==> src/rtl/hsv_pkg.sv <==
// Shared encodings and constants for the HSV sweep controller.
package hsv_pkg;

    localparam int unsigned HUE_MAX = 359;
    localparam int unsigned PCT_MAX = 100;

    typedef enum logic [1:0] {
        ModeHue     = 2'd0,
        ModeBreathe = 2'd1,
        ModeSat     = 2'd2
    } mode_t;

    typedef enum logic [1:0] {
        StIdle    = 2'd0,
        StIssue   = 2'd1,
        StWait    = 2'd2,
        StCapture = 2'd3
    } state_t;

    // Hue addition wrapping modulo 360 (step is always below 360).
    function automatic logic [8:0] hue_add(input logic [8:0] h, input logic [8:0] step);
        logic [9:0] s;
        s = {1'b0, h} + {1'b0, step};
        if (s > 10'(HUE_MAX)) begin
            s = s - 10'(HUE_MAX + 1);
        end
        return s[8:0];
    endfunction

    // Mode rotation HUE -> BREATHE -> SAT -> HUE.
    function automatic mode_t next_mode(input mode_t m);
        mode_t n;
        case (m)
            ModeHue:     n = ModeBreathe;
            ModeBreathe: n = ModeSat;
            default:     n = ModeHue;
        endcase
        return n;
    endfunction

endpackage

==> src/rtl/hsv_tick_gen.sv <==
// Sweep prescaler: counts 0..CLK_DIV-1 while enabled, one-cycle tick on wrap.
module hsv_tick_gen #(
    parameter int unsigned CLK_DIV = 1000000
) (
    input  logic clk,
    input  logic rst_n,
    input  logic en,
    input  logic clr,
    output logic tick
);

    localparam int unsigned CW = $clog2(CLK_DIV);

    logic [CW-1:0] cnt_q;

    // Prescaler count; freezes when disabled, clear has priority.
    always_ff @(posedge clk or negedge rst_n) begin
        if (!rst_n) begin
            cnt_q <= '0;
            tick  <= 1'b0;
        end else if (clr) begin
            cnt_q <= '0;
            tick  <= 1'b0;
        end else begin
            tick <= 1'b0;
            if (en) begin
                if (cnt_q == CW'(CLK_DIV - 1)) begin
                    cnt_q <= '0;
                    tick  <= 1'b1;
                end else begin
                    cnt_q <= cnt_q + 1'b1;
                end
            end
        end
    end

endmodule

==> src/rtl/hsv_sweep_ctrl.sv <==
// HSV colour sweep sequencer: issues HSV words to an external converter on
// each prescaler tick, waits its latency and captures the RGB result.
module hsv_sweep_ctrl
    import hsv_pkg::*;
#(
    parameter int unsigned CLK_DIV  = 1000000,
    parameter int unsigned HUE_STEP = 1,
    parameter int unsigned CONV_LAT = 2
) (
    input  logic       clk,
    input  logic       rst_n,
    input  logic       btn_run,
    input  logic       btn_mode,
    output logic [8:0] hue,
    output logic [8:0] sat,
    output logic [8:0] val,
    output logic       hsv_valid,
    input  logic [7:0] conv_r,
    input  logic [7:0] conv_g,
    input  logic [7:0] conv_b,
    output logic [7:0] r,
    output logic [7:0] g,
    output logic [7:0] b,
    output logic       rgb_valid,
    output logic       changed,
    output logic [1:0] mode,
    output logic       running
);

    state_t     state_q;
    mode_t      mode_q;
    logic [3:0] wait_cnt_q;
    logic       run_prev_q, mode_prev_q;
    logic       run_pend_q, mode_pend_q;
    logic [6:0] sat_ramp_q;
    logic       breathe_down_q;
    logic       tick;
    logic       in_idle;
    logic       run_edge, mode_edge;
    logic [8:0] val_step;

    assign in_idle   = (state_q == StIdle);
    assign run_edge  = btn_run & ~run_prev_q;
    assign mode_edge = btn_mode & ~mode_prev_q;
    assign val_step  = breathe_down_q ? (val - 9'd1) : (val + 9'd1);
    assign mode      = mode_q;

    hsv_tick_gen #(
        .CLK_DIV(CLK_DIV)
    ) u_tick_gen (
        .clk  (clk),
        .rst_n(rst_n),
        .en   (running),
        .clr  (in_idle & mode_pend_q),
        .tick (tick)
    );

    // Button edge detection; edges stay pending until the FSM is idle.
    always_ff @(posedge clk or negedge rst_n) begin
        if (!rst_n) begin
            run_prev_q  <= 1'b0;
            mode_prev_q <= 1'b0;
            run_pend_q  <= 1'b0;
            mode_pend_q <= 1'b0;
        end else begin
            run_prev_q  <= btn_run;
            mode_prev_q <= btn_mode;
            run_pend_q  <= (run_pend_q & ~in_idle) | run_edge;
            mode_pend_q <= (mode_pend_q & ~in_idle) | mode_edge;
        end
    end

    // Sequencer FSM with registered HSV/RGB outputs.
    always_ff @(posedge clk or negedge rst_n) begin
        if (!rst_n) begin
            state_q        <= StIdle;
            mode_q         <= ModeHue;
            running        <= 1'b1;
            wait_cnt_q     <= '0;
            hue            <= '0;
            sat            <= 9'(PCT_MAX);
            val            <= 9'(PCT_MAX);
            hsv_valid      <= 1'b0;
            r              <= '0;
            g              <= '0;
            b              <= '0;
            rgb_valid      <= 1'b0;
            changed        <= 1'b0;
            sat_ramp_q     <= '0;
            breathe_down_q <= 1'b1;
        end else begin
            hsv_valid <= 1'b0;
            rgb_valid <= 1'b0;
            unique case (state_q)
                StIdle: begin
                    // Pending button actions win over a coincident tick.
                    if (run_pend_q || mode_pend_q) begin
                        if (run_pend_q) begin
                            running <= ~running;
                        end
                        if (mode_pend_q) begin
                            mode_q         <= next_mode(mode_q);
                            breathe_down_q <= 1'b1;
                            sat_ramp_q     <= '0;
                        end
                    end else if (tick && running) begin
                        state_q   <= StIssue;
                        hsv_valid <= 1'b1;
                        unique case (mode_q)
                            ModeHue: begin
                                hue <= hue_add(hue, 9'(HUE_STEP));
                                sat <= 9'(PCT_MAX);
                                val <= 9'(PCT_MAX);
                            end
                            ModeBreathe: begin
                                sat <= 9'(PCT_MAX);
                                val <= val_step;
                                if (val_step == 9'd0) begin
                                    breathe_down_q <= 1'b0;
                                end else if (val_step == 9'(PCT_MAX)) begin
                                    breathe_down_q <= 1'b1;
                                end
                            end
                            ModeSat: begin
                                val        <= 9'(PCT_MAX);
                                sat        <= {2'b00, sat_ramp_q};
                                sat_ramp_q <= (sat_ramp_q == 7'(PCT_MAX)) ? 7'd0
                                                                          : sat_ramp_q + 7'd1;
                            end
                            default: ;
                        endcase
                    end
                end
                StIssue: begin
                    state_q    <= StWait;
                    wait_cnt_q <= '0;
                end
                StWait: begin
                    if (wait_cnt_q == 4'(CONV_LAT - 1)) begin
                        state_q   <= StCapture;
                        r         <= conv_r;
                        g         <= conv_g;
                        b         <= conv_b;
                        rgb_valid <= 1'b1;
                        changed   <= ({conv_r, conv_g, conv_b} != {r, g, b});
                    end else begin
                        wait_cnt_q <= wait_cnt_q + 4'd1;
                    end
                end
                StCapture: begin
                    state_q <= StIdle;
                end
                default: state_q <= StIdle;
            endcase
        end
    end

endmodule
==> config.mk <==
export PLATFORM = asap7
export DESIGN_NAME = hsv_sweep_ctrl
export DESIGN_NICKNAME = d
export VERILOG_FILES = /design/src/rtl/hsv_pkg.sv /design/src/rtl/hsv_tick_gen.sv /design/src/rtl/hsv_sweep_ctrl.sv
export SDC_FILE = /design/constraint.sdc
export NUM_CORES = 1
export LEC_CHECK = 0
export ABC_CLOCK_PERIOD_IN_PS = 430
export BUFFER_PORTS_ARGS = -buffer_cell BUFx4_ASAP7_75t_R
export CAP_MARGIN = 20
export CELL_PAD_IN_SITES_DETAIL_PLACEMENT = 2
export CELL_PAD_IN_SITES_GLOBAL_PLACEMENT = 2
export CORE_MARGIN = 0.75
export CORE_UTILIZATION = 39
export CORNER = TC
export CTS_CLUSTER_DIAMETER = 40
export DETAILED_ROUTE_END_ITERATION = 6
export PLACE_DENSITY = 0.81
export SLEW_MARGIN = 20
export SYNTH_ARGS = -nofsm -noshare
export SYNTH_HDL_FRONTEND = slang
export SYNTH_HIERARCHICAL = 1
export SYNTH_MINIMUM_KEEP_SIZE = 0
export SYNTH_SLANG_ARGS = --single-unit
==> constraint.sdc <==
# times in ps, capacitances in fF
create_clock -name clk -period 430 [get_ports clk]
set_clock_uncertainty 10 [all_clocks]
set_input_delay 21.5 -clock clk [delete_from_list [all_inputs] [get_ports clk]]
set_output_delay 21.5 -clock clk [all_outputs]
set_load 2 [all_outputs]
==> qor.yml, run 1 <==
outcome:
  outcome: "complete, no violations"
detailed_routing:
  vias: 5605
  drt-initial-drc-count: 132
  viasPerCell: 6.59
  antenna_left: 0
  wl_mm: 1.80
  remaining_drc_errors: 0
  wl_per_cell_um: 2.11
  drtPass1Iterations: 3
place:
  dp_cells: 798
  post_dp_cell_area_um2: 91.9
  hpwl_mm: 1.29
  dp_slack_ps: 38.5
  gp_congestion: 0.568
  io_buffers: 82
logic_synthesis:
  synthArstFlopShare_pct: 100
  netlist_area_um2: 77.1
  ys_seq_elements: 94
  synthTopCellsByArea: "DFFASRHQNx1 (46%), XOR2x2 (7.1%), AND2x2 (5.1%)"
  synthDistinctLibCells: 39
  synth_cells: 529
  postSynthAreaPerCell_um2: 0.146
  synth_most_common_cell: "DFFASRHQNx1"
  yosysSeqAreaShare_pct: 46.2
  synth_largest_area_cell: "DFFASRHQNx1"
  yosys_warnings: 33
  synth_common_cells: "DFFASRHQNx1 (94), INVx1 (80), AND2x2 (45)"
  yosysTopAreaCellShare_pct: 46.2
  synth-main-ff-cell: "DFFASRHQNx1"
worst_setup_path:
  path_buf_inv: 2
  endpoint_kind: "register"
  crit_type: "register to register"
  cpPeakStageDelay_ps: 64
  crit_arrival_ps: 439
  cpMaxStageDelayCell: "DFFASRHQNx1"
  critPathTopFamily: "simple AND/OR/NAND/NOR gates"
  critPathMostFrequentCell: "INVx1"
  critPathLaunchType: "register"
  worstPathCellList: "INVx1 -> FAx1 -> INVx1 -> OR4x1 -> OA33x2 -> XNOR2x2 -> AND5x1 -> AND4x1 -> OR3x1"
  cp_max_fo: 5
  required_ps: 474
finish:
  fin_util_pct: 49.8
  areaGrowthSynthToFinish_pct: 24.8
  drive_gt1_share_pct: 37.4
  fin_nets: 773
  multiInputGateArea_um2: 36.2
  fillerInstances: 1286
  n_antenna_cell: 0
  final-seq-area_um2: 35.6
  stdcell_count: 851
  finalInstanceArea_um2: 96.2
power:
  vdd_ir_drop_max_v: 0.00156
  total_power_mw: 0.406
  powerDensity_nw_per_um2: 4220
  leakage_nw: 81.3
timing:
  whs_ps: 3.50
  tightestPinTransition_ps: 187
  min_period_ps: 395
  rsz0062_at_grt: "no"
  max_freq_mhz: 2530
  hold_viol_final: 0
  slew_headroom_pct: 41.6
  setup-tns-final_ps: 0
  fin_crit_sh_pct: 91.9
  setup_violations: 0
  final_max_slew_viol_count: 0
  fin_ws_ps: 34.7
clock_network:
  tritoncts: "built"
  cts-root-buf: "BUFx4"
  post_cts_resized: 0
  clkTransAtPathRegs_ps: 30
  cts_made_buffers: 9
  cts_sinks: 94
  clk_latency_ps: 68
  htree_levels: 3
  clockBufferDepth: 2
floorplan:
  die_y_um: 15.6
  io-pin-count: 85
  fp.dieW_um: 15.6
  start_util_pct: 39.9
  rows: 51
  dieArea_um2: 242
  core_area_um2: 193
run:
  max_cap_violations: 0
global_route:
  grt_pass1_vias: 5688
  track_usage_pct: 9.23
  grt_max_degree: 53
  gr-total-overflow: 0
  grt_pass1_wl_mm: 2.91
hold_path:
  hold_path_class: "input pin to register"
[placed cells by master (no fill, tap or decap), types with 20 or more instances in the layout]
cell | synthesis | layout
BUFx2 | 14 | 37
AND2x2 | 45 | 45
BUFx4 | 0 | 91
INVx1 | 80 | 80
AND3x1 | 20 | 20
TIEHIx1 | 2 | 94
OR3x1 | 23 | 23
DFFASRHQNx1 | 94 | 94
AO21x1 | 38 | 38
XNOR2x2 | 20 | 20
XOR2x2 | 34 | 34
[where the power goes]
part	switching [mW]	total (mW)	internal, mW
combinational	0.0436	0.0818	0.0382
clock	0.0972	0.151	0.0534
sequential	0.0117	0.174	0.162
total	0.152	0.406	0.253
[final timing paths]
kind | start | to | slack [ps] | cells after the start
worst min register to register | mode_prev_q | mode_pend_q | 46 | 1
worst max register to register | val[0] | breathe_down_q | 35 | 9
max in group asynchronous | rst_n | val[0] | 281 | 5
worst min-delay path | conv_b[6] | b[6] | 4 | 4
worst max-delay path | val[0] | breathe_down_q | 35 | 9
min in group asynchronous | rst_n | sat[0] | 11 | 4
[flip-flops by register name (all words and copies together), names as in the netlist, 2 cells and up]
| name | count |
|---|---|
| state_q | 2 |
| u_tick_gen/cnt_q | 20 |
| hue | 9 |
| val | 9 |
| mode | 2 |
| sat | 7 |
| g | 8 |
| wait_cnt_q | 4 |
| r | 8 |
| b | 8 |
| sat_ramp_q | 7 |
[layer usage]
layer	wire length, um	GRT usage [%]	vias to the layer above	part of all wire, %
M1	-	-	2100	-
M2	700	20.0	3236	39
M3	948	20.2	203	53
M4	93	2.09	66	5.2
M5	54	2.40	0	3.0
M6	0	0	0	0
M7	0	0	-	0
[worst register-to-register path, stage delays in order, from the launching register on]
cell	delay (ps)
DFFASRHQNx1	64
INVx1	28
FAx1	44
INVx1	20
OR4x1	45
OA33x2	43
XNOR2x2	32
AND5x1	47
AND4x1	33
OR3x1	18
[timing repair]
action,CTS,global route
hold buffers,36,1
setup buffers,0,0
hold endpoints to repair,94,1
[cell type report]
| type | instances | area share [%] |
|---|---|---|
| Clock buffer | 10 | 1.14 |
| Tap cell | 102 | 3.09 |
| Timing Repair Buffer | 127 | 12.2 |
| Multi-Input combinational cell | 331 | 37.6 |
| Tie cell | 96 | 4.36 |
| Inverter | 85 | 3.97 |
| Clock inverter | 6 | 0.576 |
| Sequential cell | 94 | 37.0 |
[logic make-up after synthesis]
logic type      synth area share [%]
simple gates                    22.8
buf+inv                         6.66
flops                           46.2
compound gates                  12.4
xor+xnor                        11.5
other cells                    0.170
fa+ha+maj                      0.265
(Power assumes the default switching activity.)
==> inputs of run 2 (changes only) <==
--- a/config.mk
+++ b/config.mk
@@ -15,7 +15,7 @@
 export CORNER = TC
 export CTS_CLUSTER_DIAMETER = 40
 export DETAILED_ROUTE_END_ITERATION = 6
-export PLACE_DENSITY = 0.81
+export PLACE_DENSITY = 0.9
 export SLEW_MARGIN = 20
 export SYNTH_ARGS = -nofsm -noshare
 export SYNTH_HDL_FRONTEND = slang
==> run 2 against run 1 <==
Effect of this change:
- die area unchanged
- sequential share of layout area down 0.41 points
- via count up 2.0%
- design area up 1.1%
- highest routed layer unchanged
==> qor.yml, run 2 (synthesis results as in run 1) <==
outcome:
  outcome: "complete, no violations"
place:
  gp_congestion: 0.569  # about the same
  dp_cells: 798  # unchanged
  hpwl_mm: 1.32  # +2.4%
  post_dp_cell_area_um2: 91.9  # unchanged
  io_buffers: 82  # unchanged
worst_setup_path:
  required_ps: 474  # about the same
  critPathLaunchType: "register"
  crit_arrival_ps: 436  # -3 ps
  cp_max_fo: 5  # unchanged
  endpoint_kind: "register"
  crit_type: "register to register"
floorplan:
  rows: 51  # unchanged
  core_area_um2: 193  # unchanged
  dieArea_um2: 242  # unchanged
  io-pin-count: 85  # unchanged
  die_y_um: 15.6  # unchanged
  start_util_pct: 39.9  # unchanged
  fp.dieW_um: 15.6  # unchanged
timing:
  slew_headroom_pct: 39.5  # -2.2 points
  max_freq_mhz: 2550  # +0.69%
  rsz0062_at_grt: "no"
  final_max_slew_viol_count: 0  # unchanged
  tightestPinTransition_ps: 194  # +6.89 ps
  setup-tns-final_ps: 0  # unchanged
  whs_ps: 3.77  # +0.270 ps
  fin_crit_sh_pct: 91.3  # -0.63 points
  setup_violations: 0  # unchanged
  min_period_ps: 393  # -2.73 ps
  hold_viol_final: 0  # unchanged
detailed_routing:
  remaining_drc_errors: 0  # unchanged
  wl_m3_mm: 1.14  # +21%
  wl_per_cell_um: 2.33  # +10%
  drt-initial-drc-count: 196  # +48%
  vias: 5718  # +2.0%
  viasPerCell: 6.66  # +1.2%
  wirelength_m2_um: 705  # +0.71%
  dr_wl_m4_um: 96  # +3.2%
  antenna_left: 0  # unchanged
  wl_mm: 2.00  # +11%
  drtPass1Iterations: 3  # unchanged
clock_network:
  clk_latency_ps: 67  # about the same
  clkTransAtPathRegs_ps: 31  # about the same
  clockBufferDepth: 2  # unchanged
  cts-root-buf: "BUFx4"
  cts_made_buffers: 9  # unchanged
  postCtsSetupRepairBufs: 0  # unchanged
  htree_levels: 3  # unchanged
  hold_buffers: 37  # +2.8%
  tritoncts: "built"
  cts_sinks: 94  # unchanged
  post_cts_resized: 0  # unchanged
finish:
  areaGrowthSynthToFinish_pct: 26.2
  top_register: "u_tick_gen/cnt_q"
  n_antenna_cell: 0  # unchanged
  fin_nets: 780  # +0.91%
  stdcell_count: 858  # +0.82%
  finalInstanceArea_um2: 97.3  # +1.1%
  final_cell_mix: "DFFASRHQNx1 (94), TIEHIx1 (94), BUFx4 (91)"
  reg.largest.list: "u_tick_gen/cnt_q (20), hue (9), val (9)"
  largest_reg_flops: 20  # unchanged
  drive_gt1_share_pct: 38.0  # +0.58 points
power:
  vdd_ir_drop_max_v: 0.00160  # +2.8%
  powerDensity_nw_per_um2: 4220  # about the same
  total_power_mw: 0.411  # +1.2%
  leakage_nw: 82.4  # +1.4%
global_route:
  track_usage_pct: 10.2  # +0.96 points
  grt_pass1_vias: 5773  # +1.5%
  gr-total-overflow: 0  # unchanged
  grt_max_degree: 54  # +1.9%
  grt_pass1_wl_mm: 3.14  # +7.9%
run:
  max_cap_violations: 0  # unchanged
hold_path:
  hold_path_class: "input pin to register"
## run 2: changes by cell type in the layout (fill, tap and decap cells not counted), sizes merged
cell     before  now
BUF         137  144
CKINVDC       0    1
INV          91   90
## run 2: stage by stage
stage	util, %	worst slack (ps)
3_5_place_dp	47.5	39.2
2_1_floorplan	-	27.6
6_report	50.3	37.4
5_1_grt	50.3	27.0
4_1_cts	49.9	36.7
3_3_place_gp	47.5	50.2
## run 2: final cells by class
type | instances | area, um2
Sequential cell | 94 | 35.6
Clock buffer | 10 | 1.09
Fill cell | 1250 | 96.0
Tap cell | 102 | 2.97
Inverter | 85 | 3.82
Multi-Input combinational cell | 331 | 36.2
Timing Repair Buffer | 134 | 12.7
Clock inverter | 6 | 0.744
Tie cell | 96 | 4.20
## run 2: worst paths after layout
path	from	endpoint	depth (start not counted)	slack [ps]
worst max-delay path	val[0]	breathe_down_q	9	37
worst min-delay path	conv_g[5]	g[5]	4	4
worst max register to register	val[0]	breathe_down_q	9	37
worst min register to register	sat[5]	sat[5]	1	46
max in group asynchronous	rst_n	g[2]	7	295
min in group asynchronous	rst_n	sat[1]	5	18
## run 2: critical path: stages, from the launching register on
cell         delay (ps)
DFFASRHQNx1          65
INVx1                26
FAx1                 43
INVx1                20
OR4x1                43
OA33x2               42
XNOR2x2              32
AND5x1               48
AND4x1               33
OR3x1                17
## run 2: per-layer routing
metal,GRT usage [%],part of all wire [%],vias up
M1,-,-,2114
M2,19.9,35,3318
M3,24.6,57,223
M4,1.88,4.8,63
M5,2.33,2.7,0
M6,0,0,0
M7,0,0,-
## run 2: power breakdown
group          internal [mW]  switching [mW]  total (mW)
Sequential             0.162          0.0118       0.174
Clock                 0.0534          0.0989       0.152
Combinational         0.0400          0.0449      0.0850
Total                  0.255           0.156       0.411
==> inputs of run 3 (changes only) <==
--- a/config.mk
+++ b/config.mk
@@ -5,17 +5,17 @@
 export SDC_FILE = /design/constraint.sdc
 export NUM_CORES = 1
 export LEC_CHECK = 0
-export ABC_CLOCK_PERIOD_IN_PS = 430
+export ABC_CLOCK_PERIOD_IN_PS = 335
 export BUFFER_PORTS_ARGS = -buffer_cell BUFx4_ASAP7_75t_R
 export CAP_MARGIN = 20
 export CELL_PAD_IN_SITES_DETAIL_PLACEMENT = 2
 export CELL_PAD_IN_SITES_GLOBAL_PLACEMENT = 2
 export CORE_MARGIN = 0.75
-export CORE_UTILIZATION = 39
+export CORE_UTILIZATION = 35
 export CORNER = TC
 export CTS_CLUSTER_DIAMETER = 40
 export DETAILED_ROUTE_END_ITERATION = 6
-export PLACE_DENSITY = 0.9
+export PLACE_DENSITY = 0.86
 export SLEW_MARGIN = 20
 export SYNTH_ARGS = -nofsm -noshare
 export SYNTH_HDL_FRONTEND = slang
==> constraint.sdc (replaced) <==
# times in ps, capacitances in fF
create_clock -name clk -period 335 [get_ports clk]
set_clock_uncertainty 10 [all_clocks]
set_input_delay 16.75 -clock clk [delete_from_list [all_inputs] [get_ports clk]]
set_output_delay 16.75 -clock clk [all_outputs]
set_load 2 [all_outputs]
==> run 3 against run 2 <==
Effect of this change:
- the flow now finishes with violations (setup timing)
- register-to-register slack got worse by 65 ps
- die area rose by 10%
- global-route usage fell by 0.88 points
- via count rose by 4.7%
- fmax rose by 8.2%
- first-iteration DRC count fell by 34%
- critical path depth did not move
- sequential power rose by 25%
- sequential share of layout area fell by 1.8 points
- non-clock buffer count rose by 55
- routed wire length rose by 1.0%
- critical endpoint unchanged
==> qor.yml, run 3 (synthesis results as in run 1) <==
timing:
  rsz0062_at_grt: "yes"
  final_max_slew_viol_count: 0  # unchanged
  whs_ps: 10.7  # +6.97 ps
  hold_viol_final: 0  # unchanged
  max_freq_mhz: 2760  # +8.2%
  slew_headroom_pct: 63.9  # +24 points
  min_period_ps: 363  # -29.9 ps
  fin_crit_sh_pct: 108  # +17 points
  setup_violations: 1  # +1
  tightestPinTransition_ps: 116  # -78.2 ps
  fin_ws_ps: -27.7  # -65.1 ps
outcome:
  violations: "setup timing"
  outcome: "finished, violations left"
worst_setup_path:
  endpoint_kind: "register"
  critPathLaunchType: "register"
  worstPathCellList: "INVx2 -> FAx1 -> INVx1 -> OR4x1 -> OA33x2 -> XNOR2x2 -> AND5x2 -> AND4x1 -> OR3x1"
  required_ps: 381  # -93 ps
  cp_max_fo: 3  # -2
  cpPeakStageDelay_ps: 70  # +5 ps
  crit_arrival_ps: 409  # -28 ps
  crit_type: "register to register"
  cpMaxStageDelayCell: "DFFASRHQNx1"
clock_network:
  clkTransAtPathRegs_ps: 32  # about the same
  cts_made_buffers: 9  # unchanged
  cts-root-buf: "BUFx4"
  cts_sinks: 94  # unchanged
  clk_latency_ps: 68  # about the same
  tritoncts: "built"
  clockBufferDepth: 2  # unchanged
  post_cts_resized: 0  # unchanged
  htree_levels: 3  # unchanged
floorplan:
  fp.dieW_um: 16.3  # +5.0%
  rows: 54  # +5.9%
  core_area_um2: 216  # +12%
  start_util_pct: 35.7  # -4.1 points
  dieArea_um2: 267  # +10%
  die_y_um: 16.3  # +5.0%
  io-pin-count: 85  # unchanged
global_route:
  track_usage_pct: 9.30  # -0.88 points
  grt_pass1_wl_mm: 3.17  # +0.96%
  grt_use_m4_pct: 2.51  # +0.63 points
  gr-total-overflow: 0  # unchanged
  gr-max-usage-layer: "M3"
  grt_pass1_vias: 6119  # +6.0%
  grt_use_m3_pct: 21.5  # -3.2 points
  use_m2_pct: 19.1  # -0.82 points
  grt_max_degree: 50  # -7.4%
finish:
  top_register: "u_tick_gen/cnt_q"
  finalInstanceArea_um2: 102  # +5.3%
  areaGrowthSynthToFinish_pct: 32.9
  n_antenna_cell: 0  # unchanged
  fin_nets: 835  # +7.1%
  drive_gt1_share_pct: 42.7  # +4.7 points
  fillerInstances: 1417  # +13%
  reg.largest.list: "u_tick_gen/cnt_q (20), hue (9), val (9)"
  largest_reg_flops: 20  # unchanged
  final_cell_mix: "DFFASRHQNx1 (94), TIEHIx1 (94), BUFx4 (91)"
run:
  max_cap_violations: 0  # unchanged
hold_path:
  hold_path_class: "input pin to async pin"
place:
  post_dp_cell_area_um2: 95.2  # +3.6%
  gp_congestion: 0.580  # +1.9%
  hpwl_mm: 1.38  # +4.3%
  io_buffers: 82  # unchanged
detailed_routing:
  drt-initial-drc-count: 130  # -34%
  antenna_left: 0  # unchanged
  wl_per_cell_um: 2.20  # -5.7%
  wl_mm: 2.02  # +1.0%
  remaining_drc_errors: 0  # unchanged
  drtPass1Iterations: 4  # +1
  viasPerCell: 6.51  # -2.3%
  vias: 5986  # +4.7%
power:
  leakage_nw: 91.1  # +11%
  total_power_mw: 0.554  # +35%
  powerDensity_nw_per_um2: 5410  # +28%
  vdd_ir_drop_max_v: 0.00173  # +8.4%
run 3: cell type report:
type | count | area, um2 | share of cell area [%]
flip-flops and latches | 94 | 35.6 | 34.8
repair buffers | 189 | 17.3 | 16.9
multi-input cells | 331 | 36.4 | 35.5
clock buffers | 10 | 1.12 | 1.10
clock inverters | 6 | 0.846 | 0.825
well taps | 108 | 3.15 | 3.07
inverters | 85 | 3.86 | 3.77
tie cells | 96 | 4.20 | 4.10
run 3: path summary, 6_finish.rpt:
kind                         start             end  slack, ps  cells past startpoint
setup / recovery            val[1]  breathe_down_q        -28                      9
hold / removal               rst_n          val[5]         11                      5
setup reg to reg            val[1]  breathe_down_q        -28                      9
hold reg to reg             sat[5]          sat[5]         46                      1
max in group asynchronous    rst_n            g[3]        199                      7
min in group clk           btn_run      run_prev_q         11                      5
run 3: layer usage:
layer / wire length [um] / up-vias
M4: 128 / 60
M2: 727 / 3428
M3: 1120 / 274
M7: 0 / -
M1: - / 2224
M6: 0 / 0
M5: 46 / 0
run 3: timing repair:
action                                 in CTS  in global routing
endpoints found under the hold margin      82                  0
setup endpoints to repair                   1                  2
hold buffers                               61                  0
pin swaps                                   0                  4
setup buffers                               0                  3
run 3: metrics by stage:
stage / utilization, % / cells / TNS (ps) / setup slack, ps
after global placement: 44.1 / 837 / -11.0 / -11.0
after detailed placement: 44.1 / 837 / -20.5 / -20.5
after floorplan: - / 622 / -36.5 / -36.5
after CTS: 47.1 / 914 / -24.0 / -24.0
final: 47.5 / 919 / -27.7 / -27.7
after global routing: 47.5 / 919 / -38.5 / -38.5
run 3: critical path: cells and delay by family, from the launching register on:
family                   cells  cell delay (ps)
AO/OA/AOI/OAI                1               42
XOR/XNOR                     1               32
adder cells (fa/ha/maj)      1               36
buffers and inverters        2               35
flip-flops                   1               70
AND/OR/NAND/NOR              4              124
run 3: report_power, final:
part | internal, mW | total (mW) | switching [mW]
logic | 0.0651 | 0.133 | 0.0675
clock network | 0.0731 | 0.205 | 0.132
registers | 0.208 | 0.217 | 0.00884
total | 0.346 | 0.554 | 0.208
